This run uses the ASAP7 PDK with modified .lib files. The gates' delay, capacitance and power values were changed, so the results differ from those of the original ASAP7. The other PDK files (.lef, .gds, wire RC) are unchanged.

File: src/rtl/adder.sv
// Registered unsigned adder producing a WIDTH+1 bit sum (carry in the MSB) plus a valid flag.
// Define ADDER_IN_REG_EN to add an operand register stage (latency 2 instead of 1).
module adder #(
    parameter int WIDTH = 2
) (
    input  logic             clk,
    input  logic             rst_n,
    input  logic [WIDTH-1:0] input_a,
    input  logic [WIDTH-1:0] input_b,
    output logic [WIDTH:0]   out_c,
    output logic             out_valid
);

    logic [WIDTH-1:0] opnd_a;
    logic [WIDTH-1:0] opnd_b;
    logic             opnd_valid;
    logic [WIDTH:0]   sum_d;
    logic [WIDTH:0]   sum_q;
    logic             valid_q;

`ifdef ADDER_IN_REG_EN
    logic [WIDTH-1:0] a_q;
    logic [WIDTH-1:0] b_q;
    logic             in_valid_q;

    // Operand stage clears on reset so no stale operand reaches the sum after release.
    always_ff @(posedge clk) begin
        if (!rst_n) begin
            a_q        <= '0;
            b_q        <= '0;
            in_valid_q <= 1'b0;
        end else begin
            a_q        <= input_a;
            b_q        <= input_b;
            in_valid_q <= 1'b1;
        end
    end

    assign opnd_a     = a_q;
    assign opnd_b     = b_q;
    assign opnd_valid = in_valid_q;
`else
    assign opnd_a     = input_a;
    assign opnd_b     = input_b;
    assign opnd_valid = 1'b1;
`endif

    // Widen before adding so the carry lands in the extra bit instead of wrapping.
    always_comb begin
        sum_d = {1'b0, opnd_a} + {1'b0, opnd_b};
    end

    // NOTE: sequential state uses non-blocking assignments so every flop samples pre-edge values.
    always_ff @(posedge clk) begin
        if (!rst_n) begin
            sum_q   <= '0;
            valid_q <= 1'b0;
        end else begin
            sum_q   <= sum_d;
            valid_q <= opnd_valid;
        end
    end

    assign out_c     = sum_q;
    assign out_valid = valid_q;

endmodule

File: config.mk
export PLATFORM = asap7
export DESIGN_NAME = adder
export DESIGN_NICKNAME = d
export VERILOG_FILES = /design/src/rtl/adder.sv
export SDC_FILE = /design/constraint.sdc
export NUM_CORES = 1
export LEC_CHECK = 0
export ABC_CLOCK_PERIOD_IN_PS = 390
export BUFFER_PORTS_ARGS = -buffer_cell BUFx4_ASAP7_75t_R
export CAP_MARGIN = 20
export CELL_PAD_IN_SITES_DETAIL_PLACEMENT = 1
export CELL_PAD_IN_SITES_GLOBAL_PLACEMENT = 2
export CORE_AREA = 0.8 0.8 4.9 5.1
export CORNER = WC
export CTS_BUF_LIST = BUFx8_ASAP7_75t_R BUFx16f_ASAP7_75t_R
export DETAILED_ROUTE_END_ITERATION = 7
export DIE_AREA = 0 0 5.7 5.9
export GPL_ROUTABILITY_DRIVEN = 0
export PLACE_DENSITY_LB_ADDON = 0.08
export SETUP_SLACK_MARGIN = 30.0
export SYNTH_ARGS = -nofsm -noshare
export SYNTH_HDL_FRONTEND = slang
export SYNTH_SLANG_ARGS = --single-unit
export WC_NLDM_LIB_FILES = /design/modified/asap7sc7p5t_AO_RVT_SS_nldm_211120.lib /design/modified/asap7sc7p5t_INVBUF_RVT_SS_nldm_220122.lib /design/modified/asap7sc7p5t_OA_RVT_SS_nldm_211120.lib /design/modified/asap7sc7p5t_SIMPLE_RVT_SS_nldm_211120.lib /design/modified/asap7sc7p5t_SEQ_RVT_SS_nldm_220123.lib
File: constraint.sdc
# times in ps, capacitances in fF
create_clock -name clk -period 390 [get_ports clk]
set_input_delay 58.5 -clock clk [delete_from_list [all_inputs] [get_ports clk]]
set_output_delay 58.5 -clock clk [all_outputs]
set_load 1 [all_outputs]
File: asap7_excerpts/config.mk
# Some lines of asap7/config.mk
# The design's config.mk overrides what is set with ?=.
export DONT_USE_CELLS          = *x1p*_ASAP7* *xp*_ASAP7*
export DONT_USE_CELLS          += SDF* ICG*
export IO_PLACER_H             ?= M4
export IO_PLACER_V             ?= M5
export MIN_ROUTING_LAYER       ?= M2
export MIN_CLK_ROUTING_LAYER   ?= M4
export MAX_ROUTING_LAYER       ?= M7
File: asap7_excerpts/tech.lef
# Some lines of asap7/lef/asap7_tech_1x_201209.lef
LAYER M2
  TYPE ROUTING ;
  DIRECTION HORIZONTAL ;
  WIDTH 0.018 ;
  PITCH 0.045 0.036 ;
END M2
LAYER M3
  TYPE ROUTING ;
  DIRECTION VERTICAL ;
  PITCH 0.036 ;
  WIDTH 0.018 ;
END M3
LAYER M4
  TYPE ROUTING ;
  DIRECTION HORIZONTAL ;
  PITCH 0.048 ;
  WIDTH 0.024 ;
END M4
LAYER M5
  TYPE ROUTING ;
  DIRECTION VERTICAL ;
  PITCH 0.048 ;
  WIDTH 0.024 ;
END M5
LAYER M6
  TYPE ROUTING ;
  DIRECTION HORIZONTAL ;
  PITCH 0.064 ;
  WIDTH 0.032 ;
END M6
LAYER M7
  TYPE ROUTING ;
  DIRECTION VERTICAL ;
  PITCH 0.064 ;
  WIDTH 0.032 ;
  TYPE ROUTING ;
  DIRECTION VERTICAL ;
END M7
# Some lines of asap7/lef/asap7sc7p5t_28_R_1x_220121a.lef
SITE asap7sc7p5t
  CLASS CORE ;
  SIZE 0.054 BY 0.270 ;
END asap7sc7p5t
File: asap7_excerpts/setRC.tcl
# Some lines of asap7/setRC.tcl
# kohm/um and fF/um, for estimates until the routed wires are extracted.
set_layer_rc -layer M2 -resistance 4.62311E-02 -capacitance 1.84542E-01
set_layer_rc -layer M3 -resistance 3.63251E-02 -capacitance 1.53955E-01
set_layer_rc -layer M4 -resistance 2.03083E-02 -capacitance 1.89434E-01
set_layer_rc -layer M5 -resistance 1.93005E-02 -capacitance 1.71593E-01
set_layer_rc -layer M6 -resistance 1.18619E-02 -capacitance 1.76146E-01
set_layer_rc -layer M7 -resistance 1.25311E-02 -capacitance 1.47030E-01
set_wire_rc -signal -resistance 3.23151E-02 -capacitance 1.73323E-01
set_wire_rc -clock -resistance 5.13971E-02 -capacitance 1.44549E-01
File: asap7_excerpts/modified/cells.lib
/* modified .lib: these are not the original PDK's values */
/* An excerpt, not the whole library; the values are the modified ones that the flow read. Cells:
   for some kinds of gate, the type with the most total area after synthesis of run 1. It also
   covers part of the worst setup path after synthesis of run 1. Delay tables are given for some
   arcs of that path, cut to the rows and columns near its slews and loads. Of an arc's conditions,
   only those that set its delay on the path are kept. The other tables are samples, cut to their
   first index points. Units and nominal conditions, the same in each file, are given once. Other
   cells, attributes and tables are omitted. */
/* /design/modified/asap7sc7p5t_INVBUF_RVT_SS_nldm_220122.lib (modified) */
library (asap7sc7p5t_INVBUF_RVT_SS_nldm_211120) {
  delay_model : table_lookup;
  capacitive_load_unit (1,ff);
  leakage_power_unit : "1pW";
  time_unit : "1ps";
  voltage_unit : "1V";
  input_threshold_pct_fall : 50;
  input_threshold_pct_rise : 50;
  nom_voltage : 0.63;
  output_threshold_pct_fall : 50;
  output_threshold_pct_rise : 50;
  slew_lower_threshold_pct_fall : 10;
  slew_lower_threshold_pct_rise : 10;
  slew_upper_threshold_pct_fall : 90;
  slew_upper_threshold_pct_rise : 90;
  lu_table_template (delay_template_7x7_x1) {
    variable_1 : input_net_transition;
    variable_2 : total_output_net_capacitance;
  }
  power_lut_template (power_template_7x7_x1) {
    variable_1 : input_transition_time;
    variable_2 : total_output_net_capacitance;
  }
  cell (INVx1_ASAP7_75t_R) {
    area : 0.04374;
    leakage_power () {
      value : 594.013;
    }
    pin (Y) {
      direction : output;
      function : "!A";
      max_capacitance : 46.08;
      timing () {
        related_pin : "A";
        timing_sense : negative_unate;
        timing_type : combinational;
        cell_rise (delay_template_7x7_x1) {
          index_1 ("20, 40, 80");
          index_2 ("0.72, 1.44, 2.88");
          values ( \
            "13.8411, 18.2262, 26.6772", \
            "18.3526, 24.4118, 33.5843", \
            "24.3242, 32.7614, 45.4308" \
          );
        }
      }
      internal_power () {
        related_pin : "A";
        rise_power (power_template_7x7_x1) {
          index_1 ("5, 10, 20");
          index_2 ("0.72, 1.44");
          values ( \
            "0.0805379, 0.0817811", \
            "0.0782356, 0.0800077", \
            "0.0755976, 0.0768228" \
          );
        }
      }
    }
    pin (A) {
      direction : input;
      capacitance : 0.735033;
      rise_capacitance : 0.735033;
      fall_capacitance : 0.734202;
    }
  }
}
/* /design/modified/asap7sc7p5t_SIMPLE_RVT_SS_nldm_211120.lib (modified) */
library (asap7sc7p5t_SIMPLE_RVT_SS_nldm_211120) {
  lu_table_template (delay_template_7x7_x1) {
    variable_1 : input_net_transition;
    variable_2 : total_output_net_capacitance;
  }
  power_lut_template (power_template_7x7_x1) {
    variable_1 : input_transition_time;
    variable_2 : total_output_net_capacitance;
  }
  cell (AND2x2_ASAP7_75t_R) {
    area : 0.08748;
    leakage_power () {
      value : 1309.91;
    }
    pin (Y) {
      direction : output;
      function : "(A * B)";
      max_capacitance : 92.16;
      timing () {
        related_pin : "A";
        timing_sense : positive_unate;
        timing_type : combinational;
        cell_rise (delay_template_7x7_x1) {
          index_1 ("10, 20");
          index_2 ("1.44, 2.88");
          values ( \
            "34.2232, 40.7529", \
            "37.2394, 43.7488" \
          );
        }
        cell_fall (delay_template_7x7_x1) {
          index_1 ("5, 10");
          index_2 ("1.44, 2.88");
          values ( \
            "34.2156, 39.6598", \
            "36.0648, 41.5163" \
          );
        }
      }
      internal_power () {
        related_pin : "B";
        rise_power (power_template_7x7_x1) {
          index_1 ("5, 10, 20");
          index_2 ("1.44, 2.88");
          values ( \
            "0.0958051, 0.0999796", \
            "0.0946335, 0.0985313", \
            "0.0921833, 0.0957934" \
          );
        }
      }
    }
    pin (A) {
      direction : input;
      capacitance : 0.545945;
      rise_capacitance : 0.545945;
      fall_capacitance : 0.533328;
    }
    pin (B) {
      direction : input;
      capacitance : 0.598273;
      rise_capacitance : 0.597663;
      fall_capacitance : 0.598273;
    }
  }
  cell (FAx1_ASAP7_75t_R) {
    area : 0.20412;
    leakage_power () {
      value : 1666.96;
    }
    pin (CON) {
      direction : output;
      function : "(!A * !B) + (!A * !CI) + (!B * !CI)";
      max_capacitance : 46.08;
    }
    pin (SN) {
      direction : output;
      function : "(A * B * !CI) + (A * !B * CI) + (!A * B * CI) + (!A * !B * !CI)";
      max_capacitance : 46.08;
      timing () {
        related_pin : "CI";
        timing_sense : positive_unate;
        timing_type : combinational;
        when : "(!A * B)";
        cell_fall (delay_template_7x7_x1) {
          index_1 ("5, 10, 20");
          index_2 ("0.72, 1.44");
          values ( \
            "57.9967, 80.7546", \
            "59.155, 82.0699", \
            "62.1212, 84.9438" \
          );
        }
      }
    }
    pin (A) {
      direction : input;
      capacitance : 2.06815;
      rise_capacitance : 2.06815;
      fall_capacitance : 2.06409;
    }
    pin (B) {
      direction : input;
      capacitance : 2.26292;
      rise_capacitance : 2.26166;
      fall_capacitance : 2.26292;
    }
    pin (CI) {
      direction : input;
      capacitance : 1.7172;
      rise_capacitance : 1.71154;
      fall_capacitance : 1.7172;
    }
  }
  cell (XOR2x1_ASAP7_75t_R) {
    area : 0.17496;
    leakage_power () {
      value : 2380.87;
    }
    pin (Y) {
      direction : output;
      function : "(A * !B) + (!A * B)";
      max_capacitance : 46.08;
      timing () {
        related_pin : "A";
        timing_sense : positive_unate;
        timing_type : combinational;
        when : "!B";
        cell_rise (delay_template_7x7_x1) {
          index_1 ("5, 10, 20");
          index_2 ("0.72, 1.44");
          values ( \
            "25.0199, 30.0902", \
            "26.8329, 31.901", \
            "30.4626, 35.4705" \
          );
        }
      }
    }
    pin (A) {
      direction : input;
      capacitance : 1.71725;
      rise_capacitance : 1.71725;
      fall_capacitance : 1.69735;
    }
    pin (B) {
      direction : input;
      capacitance : 1.72663;
      rise_capacitance : 1.72663;
      fall_capacitance : 1.67002;
    }
  }
}
/* /design/modified/asap7sc7p5t_SEQ_RVT_SS_nldm_220123.lib (modified) */
library (asap7sc7p5t_SEQ_RVT_SS_nldm_220123) {
  lu_table_template (delay_template_7x7) {
    variable_1 : input_net_transition;
    variable_2 : total_output_net_capacitance;
  }
  power_lut_template (passive_power_template_7x1) {
    variable_1 : input_transition_time;
  }
  cell (DFFHQNx1_ASAP7_75t_R) {
    area : 0.2916;
    leakage_power () {
      value : 2644.52;
    }
    pin (QN) {
      direction : output;
      function : "IQN";
      max_capacitance : 46.08;
      timing () {
        related_pin : "CLK";
        timing_sense : non_unate;
        timing_type : rising_edge;
        cell_rise (delay_template_7x7) {
          index_1 ("5, 10, 20");
          index_2 ("0.72, 1.44");
          values ( \
            "67.5156, 75.004", \
            "69.2865, 76.7698", \
            "72.8931, 80.3716" \
          );
        }
      }
    }
    pin (CLK) {
      direction : input;
      capacitance : 0.540432;
      rise_capacitance : 0.540346;
      fall_capacitance : 0.540432;
      internal_power () {
        when : "(!D * !QN)";
        fall_power (passive_power_template_7x1) {
          index_1 ("5, 10, 20");
          values ( \
            "0.333963, 0.332407, 0.329375" \
          );
        }
      }
    }
    pin (D) {
      direction : input;
      capacitance : 0.634918;
      rise_capacitance : 0.634918;
      fall_capacitance : 0.627575;
    }
    ff (IQN,IQNN) {
      clocked_on : "CLK";
      next_state : "!D";
    }
  }
}
# results with the modified .lib
# == Word-level counts from Yosys, hierarchy flattened ==
# Index checks and enable logic that the tools add are counted.
# totals
ff_bits,4
latch_bits,0
ramBits,0
romBits,0
inputBits,6
output_inout_bits,4
word_cells,4
mem_count,0
# classes
addsub,1
multipliers,0
n_div,0
n_lt_le_gt_ge,0
eq_ne,0
n_shift,0
n_mux,1
n_bitwise,0
reduce_logical,0
# op_table
cell,count
$add A2 B2 Y3,1
$mux W1,1

# == Longest topological paths before layout ==
# Gate-level depths: netlist of run 1.
# logic_depth
word_depth,1
mapped_depth,4
ltp_nobuf,4

# == Worst setup path after synthesis of run 1 ==
# No wires, ideal clock.
# synth_timing
path_kind,input-to-reg
from,input input_a[0]
to,register sum_q[1] (netlist: out_c[1])
setup_ps,28.2
arrival_ps,204.5
required_time_ps,361.8
path_slack_ps,157.4
cell_stages,4
path_buffers,0
cell_sequence,AND2x2 > FAx1 > INVx1 > AND2x2
# synth_via
elab_chain_cells,1
# synth_rtl
element,line_no,text
"start, declared",8,"input logic [WIDTH-1:0] input_a,"
$add A2 B2 Y3,50,"sum_d = {1'b0, opnd_a} + {1'b0, opnd_b};"
"end signal, assigned",59,sum_q <= sum_d;
"end, declared",18,logic [WIDTH:0] sum_q;
# No other way between the ends.
# A chain may end at the register's enable or synchronous reset.

# == Final worst setup path of run 1 ==
# layout_timing
from,register valid_q (netlist: out_valid)
to,output out_valid
# layout_lines
element,line_no,text
"start, declared",19,logic valid_q;
"start signal, assigned",60,valid_q <= opnd_valid;
"end, declared",11,output logic out_valid
# No word-level cell between the ends.

# == The excerpt's cells in the synthesized netlist of run 1 ==
# synth_cells_by_type
cell,count,total_area_um2
DFFHQNx1,4,1.166
AND2x2,3,0.262
INVx1,6,0.262
FAx1,1,0.204
XOR2x1,1,0.175
other types (1),1,0.146
all cells,16,2.216

# == Worst setup path after synthesis of run 1, arc by arc ==
# No wires, ideal clock.
# synth_launch
path_kind,input-to-reg
input_arrival_ps,58.5
# synth_arcs
cell,arc,edge_in_out,in_slew_ps,output_load_fF,arc_delay_ps,out_arrival_ps
AND2x2,A->Y,fall->fall,0.0,1.72,33.4,91.9
FAx1,CI->SN,fall->fall,19.4,0.73,62.4,154.3
INVx1,A->Y,fall->rise,39.5,0.55,16.8,171.1
AND2x2,A->Y,rise->rise,19.3,0.63,33.4,204.5
# synth_path_end
arrival_ps,204.5
required_time_ps,361.8
path_slack_ps,157.4

# results with the modified .lib
==> out/summary.txt, run 1 <==
endpoints failing hold -> 0
slowest cell on the critical path -> DFFHQNx1
total inserted antenna cells -> 0
GR M2 Demand/Resource -> 1.51%
violation count after the first detailed-route iteration -> 1
final HPWL from detailed placement -> 31.3 um
outcome -> complete, no violations
clk sinks -> 4
launch point of the critical path -> out_valid$_DFF_P_
register clock-pin slew on the reported worst setup and hold paths -> 16 ps
Via Count -> 136
I/O pin count -> 10
clock period minus final worst setup slack -> 257 ps
cell count after synthesis -> 16
number of buffers created by CTS -> 3
setup total negative slack -> 0 ps
path type of the worst setup path -> reg2out
count of buffers added by post-CTS timing repair for setup -> 0
remaining design rule violation count -> 0
post-route fraction of the period consumed by the critical path -> 66.0%
static power due to leakage -> 33.3 nW
layout overhead on the synthesized area -> 105%
relative slew slack -> 80.9%
vias in the first global route -> 191
clock tree from TritonCTS -> done
first-pass GRT wire length -> 62 um
overall die height -> 5.90 um
remaining number of nets flagged by the antenna check after routing -> 0
number of levels in the clock H-tree -> 1
initial core utilization -> 13.5%
number of maximum-capacitance constraint violations -> 0
share of the yosys chip area belonging to registers -> 52.6%
Resized cells post-CTS -> 0
largest net degree at the start of global routing -> 5
synthesized cell area -> 2.22 um^2
Synth cell types -> 6
Avg Vias per Cell -> 2.34
number of flip-flops and latches in the synthesized netlist -> 4
global routing usage summed across all routing layers -> 1.71%
routing usage on M3 -> 2.76%
Clock Path Buffers -> 2
type of the most critical hold path -> in2reg
M4 track utilization from global routing -> 1.48%
achievable frequency -> 3880 MHz
required arrival time at the worst endpoint -> 332 ps
total number of placement rows -> 15
arrival time reported for the critical path endpoint -> 199 ps
count of port buffers added during placement -> 9
net total in the final layout -> 37
setup violation total in the final timing report -> 0
area of the die -> 33.6 um^2
RSZ-0062 raised after global routing -> no
total nets after synthesis -> 23
mean routed wirelength per cell -> 0.552 um
worst slew pin tran -> 61.2 ps
min-delay src -> rst_n
critical path, cell by cell -> INVx1 -> BUFx4
number of detailed-routing iterations run before antenna repair -> 2
critical path's largest stage delay -> 72 ps
power per cell area -> 6820 nW/um^2
core occupancy in the finished layout -> 27.6%
Crit. End Element -> output port
Overflow after GRT -> 0
largest voltage drop on the vdd net -> 981 uV
Chip Width -> 5.70 um
area of the core -> 16.4 um^2
CP max FO -> 1
clock root buffer -> BUFx8
kind of start point of the critical path -> flip-flop
average size of a mapped cell -> 0.139 um^2
sum of routed wire length over all layers -> 32 um
count of synthesis-stage warnings from yosys -> 1
final-report max-slew violation count -> 0
cts-stage hold buffer count -> 0
ratio of cells with drive above 1 in the final layout -> 57.1%
busiest layer in global routing -> M5
sequential cells by signal (all words and copies together) (netlist names):
| signal | count |
|---|---|
| out_c | 3 |
| out_valid | 1 |
final cells by class:
type	instances	area, um^2
Tap cell	30	0.875
Sequential cell	4	1.17
Clock buffer	3	0.525
Fill cell	96	11.9
Timing Repair Buffer	9	0.919
Multi-Input combinational cell	6	0.787
Inverter	6	0.262
power by group:
part           switching (mW)  leakage [nW]  internal (mW)  total, mW
logic                 0.00182          18.0        0.00241    0.00425
registers            0.000219          9.83        0.00765    0.00788
clock network         0.00424          5.45         0.0146     0.0188
kinds of logic (layout without fill, tap and decap cells):
group                    after synthesis  count (layout)  share of synthesized area, %
XOR/XNOR                               1               1                          7.89
adder cells (fa/ha/maj)                1               1                          9.21
buffers and inverters                  6              18                          11.8
flip-flops                             4               4                          52.6
AND/OR/NAND/NOR                        4               4                          18.4
cell usage in the layout (no fill, tap or decap), drive strengths merged:
cell / instances
FA: 1
XOR2: 1
BUF: 12
AND2: 4
INV: 6
DFFHQN: 4
critical path, delay by kind of cell, from the launching register on:
family                 cells  cell delay, ps
buffers and inverters      2              59
flip-flops                 1              72
metrics by stage:
step / cells / power (mW) / hold WS (ps) / setup slack [ps] / area, um^2
floorplan: 16 / 0.0100 / 42.8 / 157 / 2.22
global placement: 55 / 0.0124 / 91.0 / 97.0 / 4.01
global route: 58 / 0.0322 / 19.4 / 126 / 4.53
finish: 58 / 0.0309 / 18.8 / 133 / 4.53
CTS: 58 / 0.0313 / 19.0 / 132 / 4.53
detailed placement: 55 / 0.0124 / 91.3 / 97.1 / 4.01
per-layer routing:
metal,wire length (um),up-vias
M1,-,62
M2,8,55
M3,13,13
M4,5,6
M5,4,0
M6,0,0
M7,0,-
Yosys cell counts, drive strengths merged:
cell / instances / area share, %
INV: 6 / 12
AND2: 4 / 18
DFFHQN: 4 / 53
FA: 1 / 9.2
XOR2: 1 / 7.9
worst paths after layout:
path | end | slack [ps] | depth (start not counted)
hold / removal | out_valid$_DFF_P_ | 19 | 1
setup / recovery | out_valid | 133 | 2
Power figures use the tool's default switching activity.
==> run 2: changes to the inputs <==
Settings changed: ABC_CLOCK_PERIOD_IN_PS 390 to 223.
Clock period 390 ps to 223 ps, I/O delays scaled along.
# results with the modified .lib
==> out/summary.txt, run 2 (synthesis results as in run 1) <==
kind of start point of the critical path -> flip-flop
count of port buffers added during placement -> 9
first-pass GRT wire length -> 59 um
type of the most critical hold path -> in2reg
final HPWL from detailed placement -> 31.3 um
remaining number of nets flagged by the antenna check after routing -> 0
most used cells in the layout excluding fill and tap cells -> INVx1 (6), BUFx4 (5), DFFHQNx1 (4), BUFx6f (4), BUFx8 (3)
path type of the worst setup path -> reg2out
count of buffers added by post-CTS timing repair for setup -> 0
instance area after placement -> 4.24 um^2
required arrival time at the worst endpoint -> 190 ps
leading cell type in the layout, fill and taps excluded -> INVx1
routing usage on M3 -> 2.56%
GR M2 Demand/Resource -> 1.51%
critical path's largest stage delay -> 72 ps
area of the die -> 33.6 um^2
total number of placement rows -> 15
net total in the final layout -> 40
number of maximum-capacitance constraint violations -> 0
register clock-pin slew on the reported worst setup and hold paths -> 15 ps
RSZ-0062 raised after global routing -> yes
Crit. End Element -> output port
setup violation total in the final timing report -> 0
combinational power share -> 16.3%
clock root buffer -> BUFx8
sum of routed wire length over all layers -> 31 um
violation count after the first detailed-route iteration -> 2
number of detailed-routing iterations run before antenna repair -> 2
slowest cell on the critical path -> DFFHQNx1
I/O pin count -> 10
number of levels in the clock H-tree -> 1
post-route fraction of the period consumed by the critical path -> 99.4%
Avg Vias per Cell -> 2.57
overall die height -> 5.90 um
M4 track utilization from global routing -> 1.11%
outcome -> complete, no violations
global routing usage summed across all routing layers -> 1.66%
P_int -> 44.3 uW
ratio of cells with drive above 1 in the final layout -> 61.3%
final instance area -> 5.02 um^2
achievable frequency -> 4510 MHz
Crit path depth -> 2
Overflow after GRT -> 0
largest net degree at the start of global routing -> 5
final-report max-slew violation count -> 0
clk sinks -> 4
remaining design rule violation count -> 0
initial core utilization -> 13.5%
static power due to leakage -> 39.5 nW
Post-Route Hold Slack -> 24.6 ps
clock tree from TritonCTS -> done
endpoints failing hold -> 0
largest voltage drop on the vdd net -> 1620 uV
clock period minus final worst setup slack -> 222 ps
relative slew slack -> 81.2%
CP max FO -> 1
share of total power in sequential cells -> 24.6%
area of the core -> 16.4 um^2
switching part of the total power -> 20.8%
vias in the first global route -> 186
Crit path max-delay family -> flip-flops
Clock Path Buffers -> 2
power per cell area -> 11,100 nW/um^2
busiest layer in global routing -> M5
number of stages on the worst hold path -> 2
Chip Width -> 5.70 um
number of buffers created by CTS -> 3
total inserted antenna cells -> 0
number of buffers and inverters on the critical path -> 2
layout overhead on the synthesized area -> 126%
worst slew pin tran -> 60.0 ps
switching power -> 11.6 uW
max FFs per register -> 3
part of the power in the clock network -> 59.1%
arrival time reported for the critical path endpoint -> 188 ps
mean routed wirelength per cell -> 0.508 um
Via Count -> 157
critical path, cell by cell -> INVx1 -> BUFx6f
run 2: cell types whose count changed in the layout (fill, tap and decap cells not counted):
| cell | delta |
|---|---|
| AND2x2 | -1 |
| BUFx6f | +4 |
| BUFx3 | +2 |
| BUFx2 | +1 |
| BUFx4 | -4 |
| AND2x4 | +1 |
run 2: per-layer routing:
| layer | routed length, um | vias up | part of all wire [%] |
|---|---|---|---|
| M7 | 0 | - | 0 |
| M6 | 0 | 0 | 0 |
| M5 | 5 | 0 | 16 |
| M4 | 5 | 6 | 16 |
| M3 | 13 | 12 | 42 |
| M2 | 7 | 71 | 23 |
| M1 | - | 68 | - |
run 2: worst paths after layout:
| kind | start | to | slack (ps) |
|---|---|---|---|
| setup / recovery | out_valid$_DFF_P_ | out_valid | 1 |
| hold / removal | rst_n | out_valid$_DFF_P_ | 25 |
run 2: final cells by class:
cell class,instances,area [um^2]
Timing Repair Buffer,12,1.34
Clock buffer,3,0.525
Sequential cell,4,1.17
Tap cell,30,0.875
Multi-Input combinational cell,6,0.846
Inverter,6,0.262
Fill cell,98,11.4
run 2: power groups by stage:
stage | logic (mW) | clock network (mW) | registers, mW
2_1_floorplan | 0.00363 | 0 | 0.0141
6_report | 0.00912 | 0.0330 | 0.0138
3_5_place_dp | 0.00823 | 0 | 0.0141
3_3_place_gp | 0.00818 | 0 | 0.0141
5_1_grt | 0.00971 | 0.0341 | 0.0138
4_1_cts | 0.00929 | 0.0334 | 0.0138
run 2: timing repair:
item	in CTS	in global routing
gates resized for setup	8	0
hold buffers	1	0
hold endpoints to repair	1	0
pin swaps	0	0
setup endpoints to repair	4	4
run 2: metrics by stage:
| stage | total power [mW] | util [%] | setup TNS, ps | worst slack [ps] | std cells |
|---|---|---|---|---|---|
| after CTS | 0.0565 | 30.6 | -0.387 | -0.387 | 61 |
| after detailed placement | 0.0223 | 25.9 | -38.2 | -38.2 | 57 |
| after global placement | 0.0222 | 25.9 | -37.5 | -37.5 | 57 |
| after floorplan | 0.0177 | - | 0 | 18.7 | 16 |
| after global routing | 0.0577 | 30.6 | -12.6 | -4.02 | 61 |
| final | 0.0559 | 30.6 | 0 | 1.36 | 61 |
==> run 3: changes to the inputs <==
Settings changed: BUFFER_PORTS_ARGS -buffer_cell BUFx4_ASAP7_75t_R to unset, CAP_MARGIN 20 to unset, DONT_BUFFER_PORTS set to 1.
# results with the modified .lib
==> out/summary.txt, run 3 (synthesis results as in run 1) <==
required arrival time at the worst endpoint -> 190 ps
area of the core -> 16.4 um^2
launch point of the critical path -> out_valid$_DFF_P_
min-delay src -> rst_n
relative slew slack -> 80.8%
net total in the final layout -> 32
critical path, cell by cell -> INVx1
number of detailed-routing iterations run before antenna repair -> 2
leading cell type in the layout, fill and taps excluded -> INVx1
arrival time reported for the critical path endpoint -> 161 ps
area of the die -> 33.6 um^2
path type of the worst setup path -> reg2out
remaining number of nets flagged by the antenna check after routing -> 0
worst slack at placement -> 9.94 ps
sum of routed wire length over all layers -> 32 um
Overflow after GRT -> 0
violation count after the first detailed-route iteration -> 1
wire length on M3 -> 11 um
setup violation total in the final timing report -> 0
final-report max-slew violation count -> 0
register clock-pin slew on the reported worst setup and hold paths -> 15 ps
power per cell area -> 13,100 nW/um^2
static power due to leakage -> 26.5 nW
Clock Path Buffers -> 2
final HPWL from detailed placement -> 30 um
number of buffers and inverters on the critical path -> 1
CP max FO -> 1
kind of start point of the critical path -> flip-flop
number of buffers created by CTS -> 3
slowest cell on the critical path -> DFFHQNx1
critical path's largest stage delay -> 73 ps
layout overhead on the synthesized area -> 79.0%
I/O pin count -> 10
clock period minus final worst setup slack -> 194 ps
initial core utilization -> 13.5%
max FFs per register -> 3
endpoints failing hold -> 0
Crit. End Element -> output port
most used cells in the layout excluding fill and tap cells -> INVx1 (6), BUFx2 (4), DFFHQNx1 (4)
RSZ-0062 raised after global routing -> yes
Chip Width -> 5.70 um
count of buffers added by post-CTS timing repair for setup -> 0
global routing usage summed across all routing layers -> 1.84%
ratio of cells with drive above 1 in the final layout -> 47.8%
number of levels in the clock H-tree -> 1
outcome -> complete, no violations
vias in the first global route -> 160
achievable frequency -> 5150 MHz
largest voltage drop on the vdd net -> 1700 uV
length of routed M4 wiring -> 5 um
Via Count -> 125
post-route fraction of the period consumed by the critical path -> 87.1%
setup total negative slack -> 0 ps
type of the most critical hold path -> in2reg
clk sinks -> 4
overall die height -> 5.90 um
total number of placement rows -> 15
Crit path max-delay family -> flip-flops
worst slew pin tran -> 61.6 ps
total inserted antenna cells -> 0
Fillers -> 92
remaining design rule violation count -> 0
count of port buffers added during placement -> 0
clock tree from TritonCTS -> done
number of maximum-capacitance constraint violations -> 0
clock root buffer -> BUFx8
mean routed wirelength per cell -> 0.604 um
largest net degree at the start of global routing -> 5
Avg Vias per Cell -> 2.36
Final Worst Setup Slack -> 28.8 ps
first-pass GRT wire length -> 64 um
M2 Routed Length -> 10 um
==> run 3: area by class of cell <==
cell class                      count  area [um^2]  area share [%]
Tap cell                           30        0.875            22.1
Inverter                            6        0.262            6.62
Clock buffer                        3        0.525            13.2
Timing Repair Buffer                4        0.292            7.35
Multi-Input combinational cell      6        0.846            21.3
Sequential cell                     4         1.17            29.4
==> run 3: path summary, 6_finish.rpt <==
| path | endpoint | cells past startpoint |
|---|---|---|
| min | out_valid$_DFF_P_ | 2 |
| max | out_valid | 1 |
==> run 3: what timing repair did <==
action / CTS / global route
gates resized for setup: 0 / 0
cloned: 0 / 0
hold buffers: 4 / 0
endpoints found under the setup margin: 4 / 4
endpoints found under the hold margin: 4 / 0
==> run 3: metal layers <==
metal	vias to the layer above	global-route usage [%]	part of all wire, %
M1	53	-	-
M2	51	2.59	31
M3	14	2.27	34
M4	7	1.11	16
M5	0	3.68	19
M6	0	0	0
M7	-	0	0
==> run 3: report_power, final <==
part           switching, mW  internal [mW]  leakage [nW]
logic                0.00247        0.00258          11.2
registers           0.000405         0.0134          9.83
clock network        0.00757         0.0255          5.45
total                 0.0104         0.0414          26.5
==> run 3: per-stage QoR <==
| stage | instance area [um^2] | util, % | hold WS (ps) | total power, mW | cells |
|---|---|---|---|---|---|
| 4_1_cts | 3.97 | 24.2 | 15.6 | 0.0526 | 53 |
| 6_report | 3.97 | 24.2 | 15.3 | 0.0519 | 53 |
| 3_3_place_gp | 3.15 | 19.2 | 18.0 | 0.0181 | 46 |
| 2_1_floorplan | 2.27 | - | 17.7 | 0.0177 | 16 |
| 5_1_grt | 3.97 | 24.2 | 17.7 | 0.0541 | 53 |
| 3_5_place_dp | 3.15 | 19.2 | 17.9 | 0.0181 | 46 |
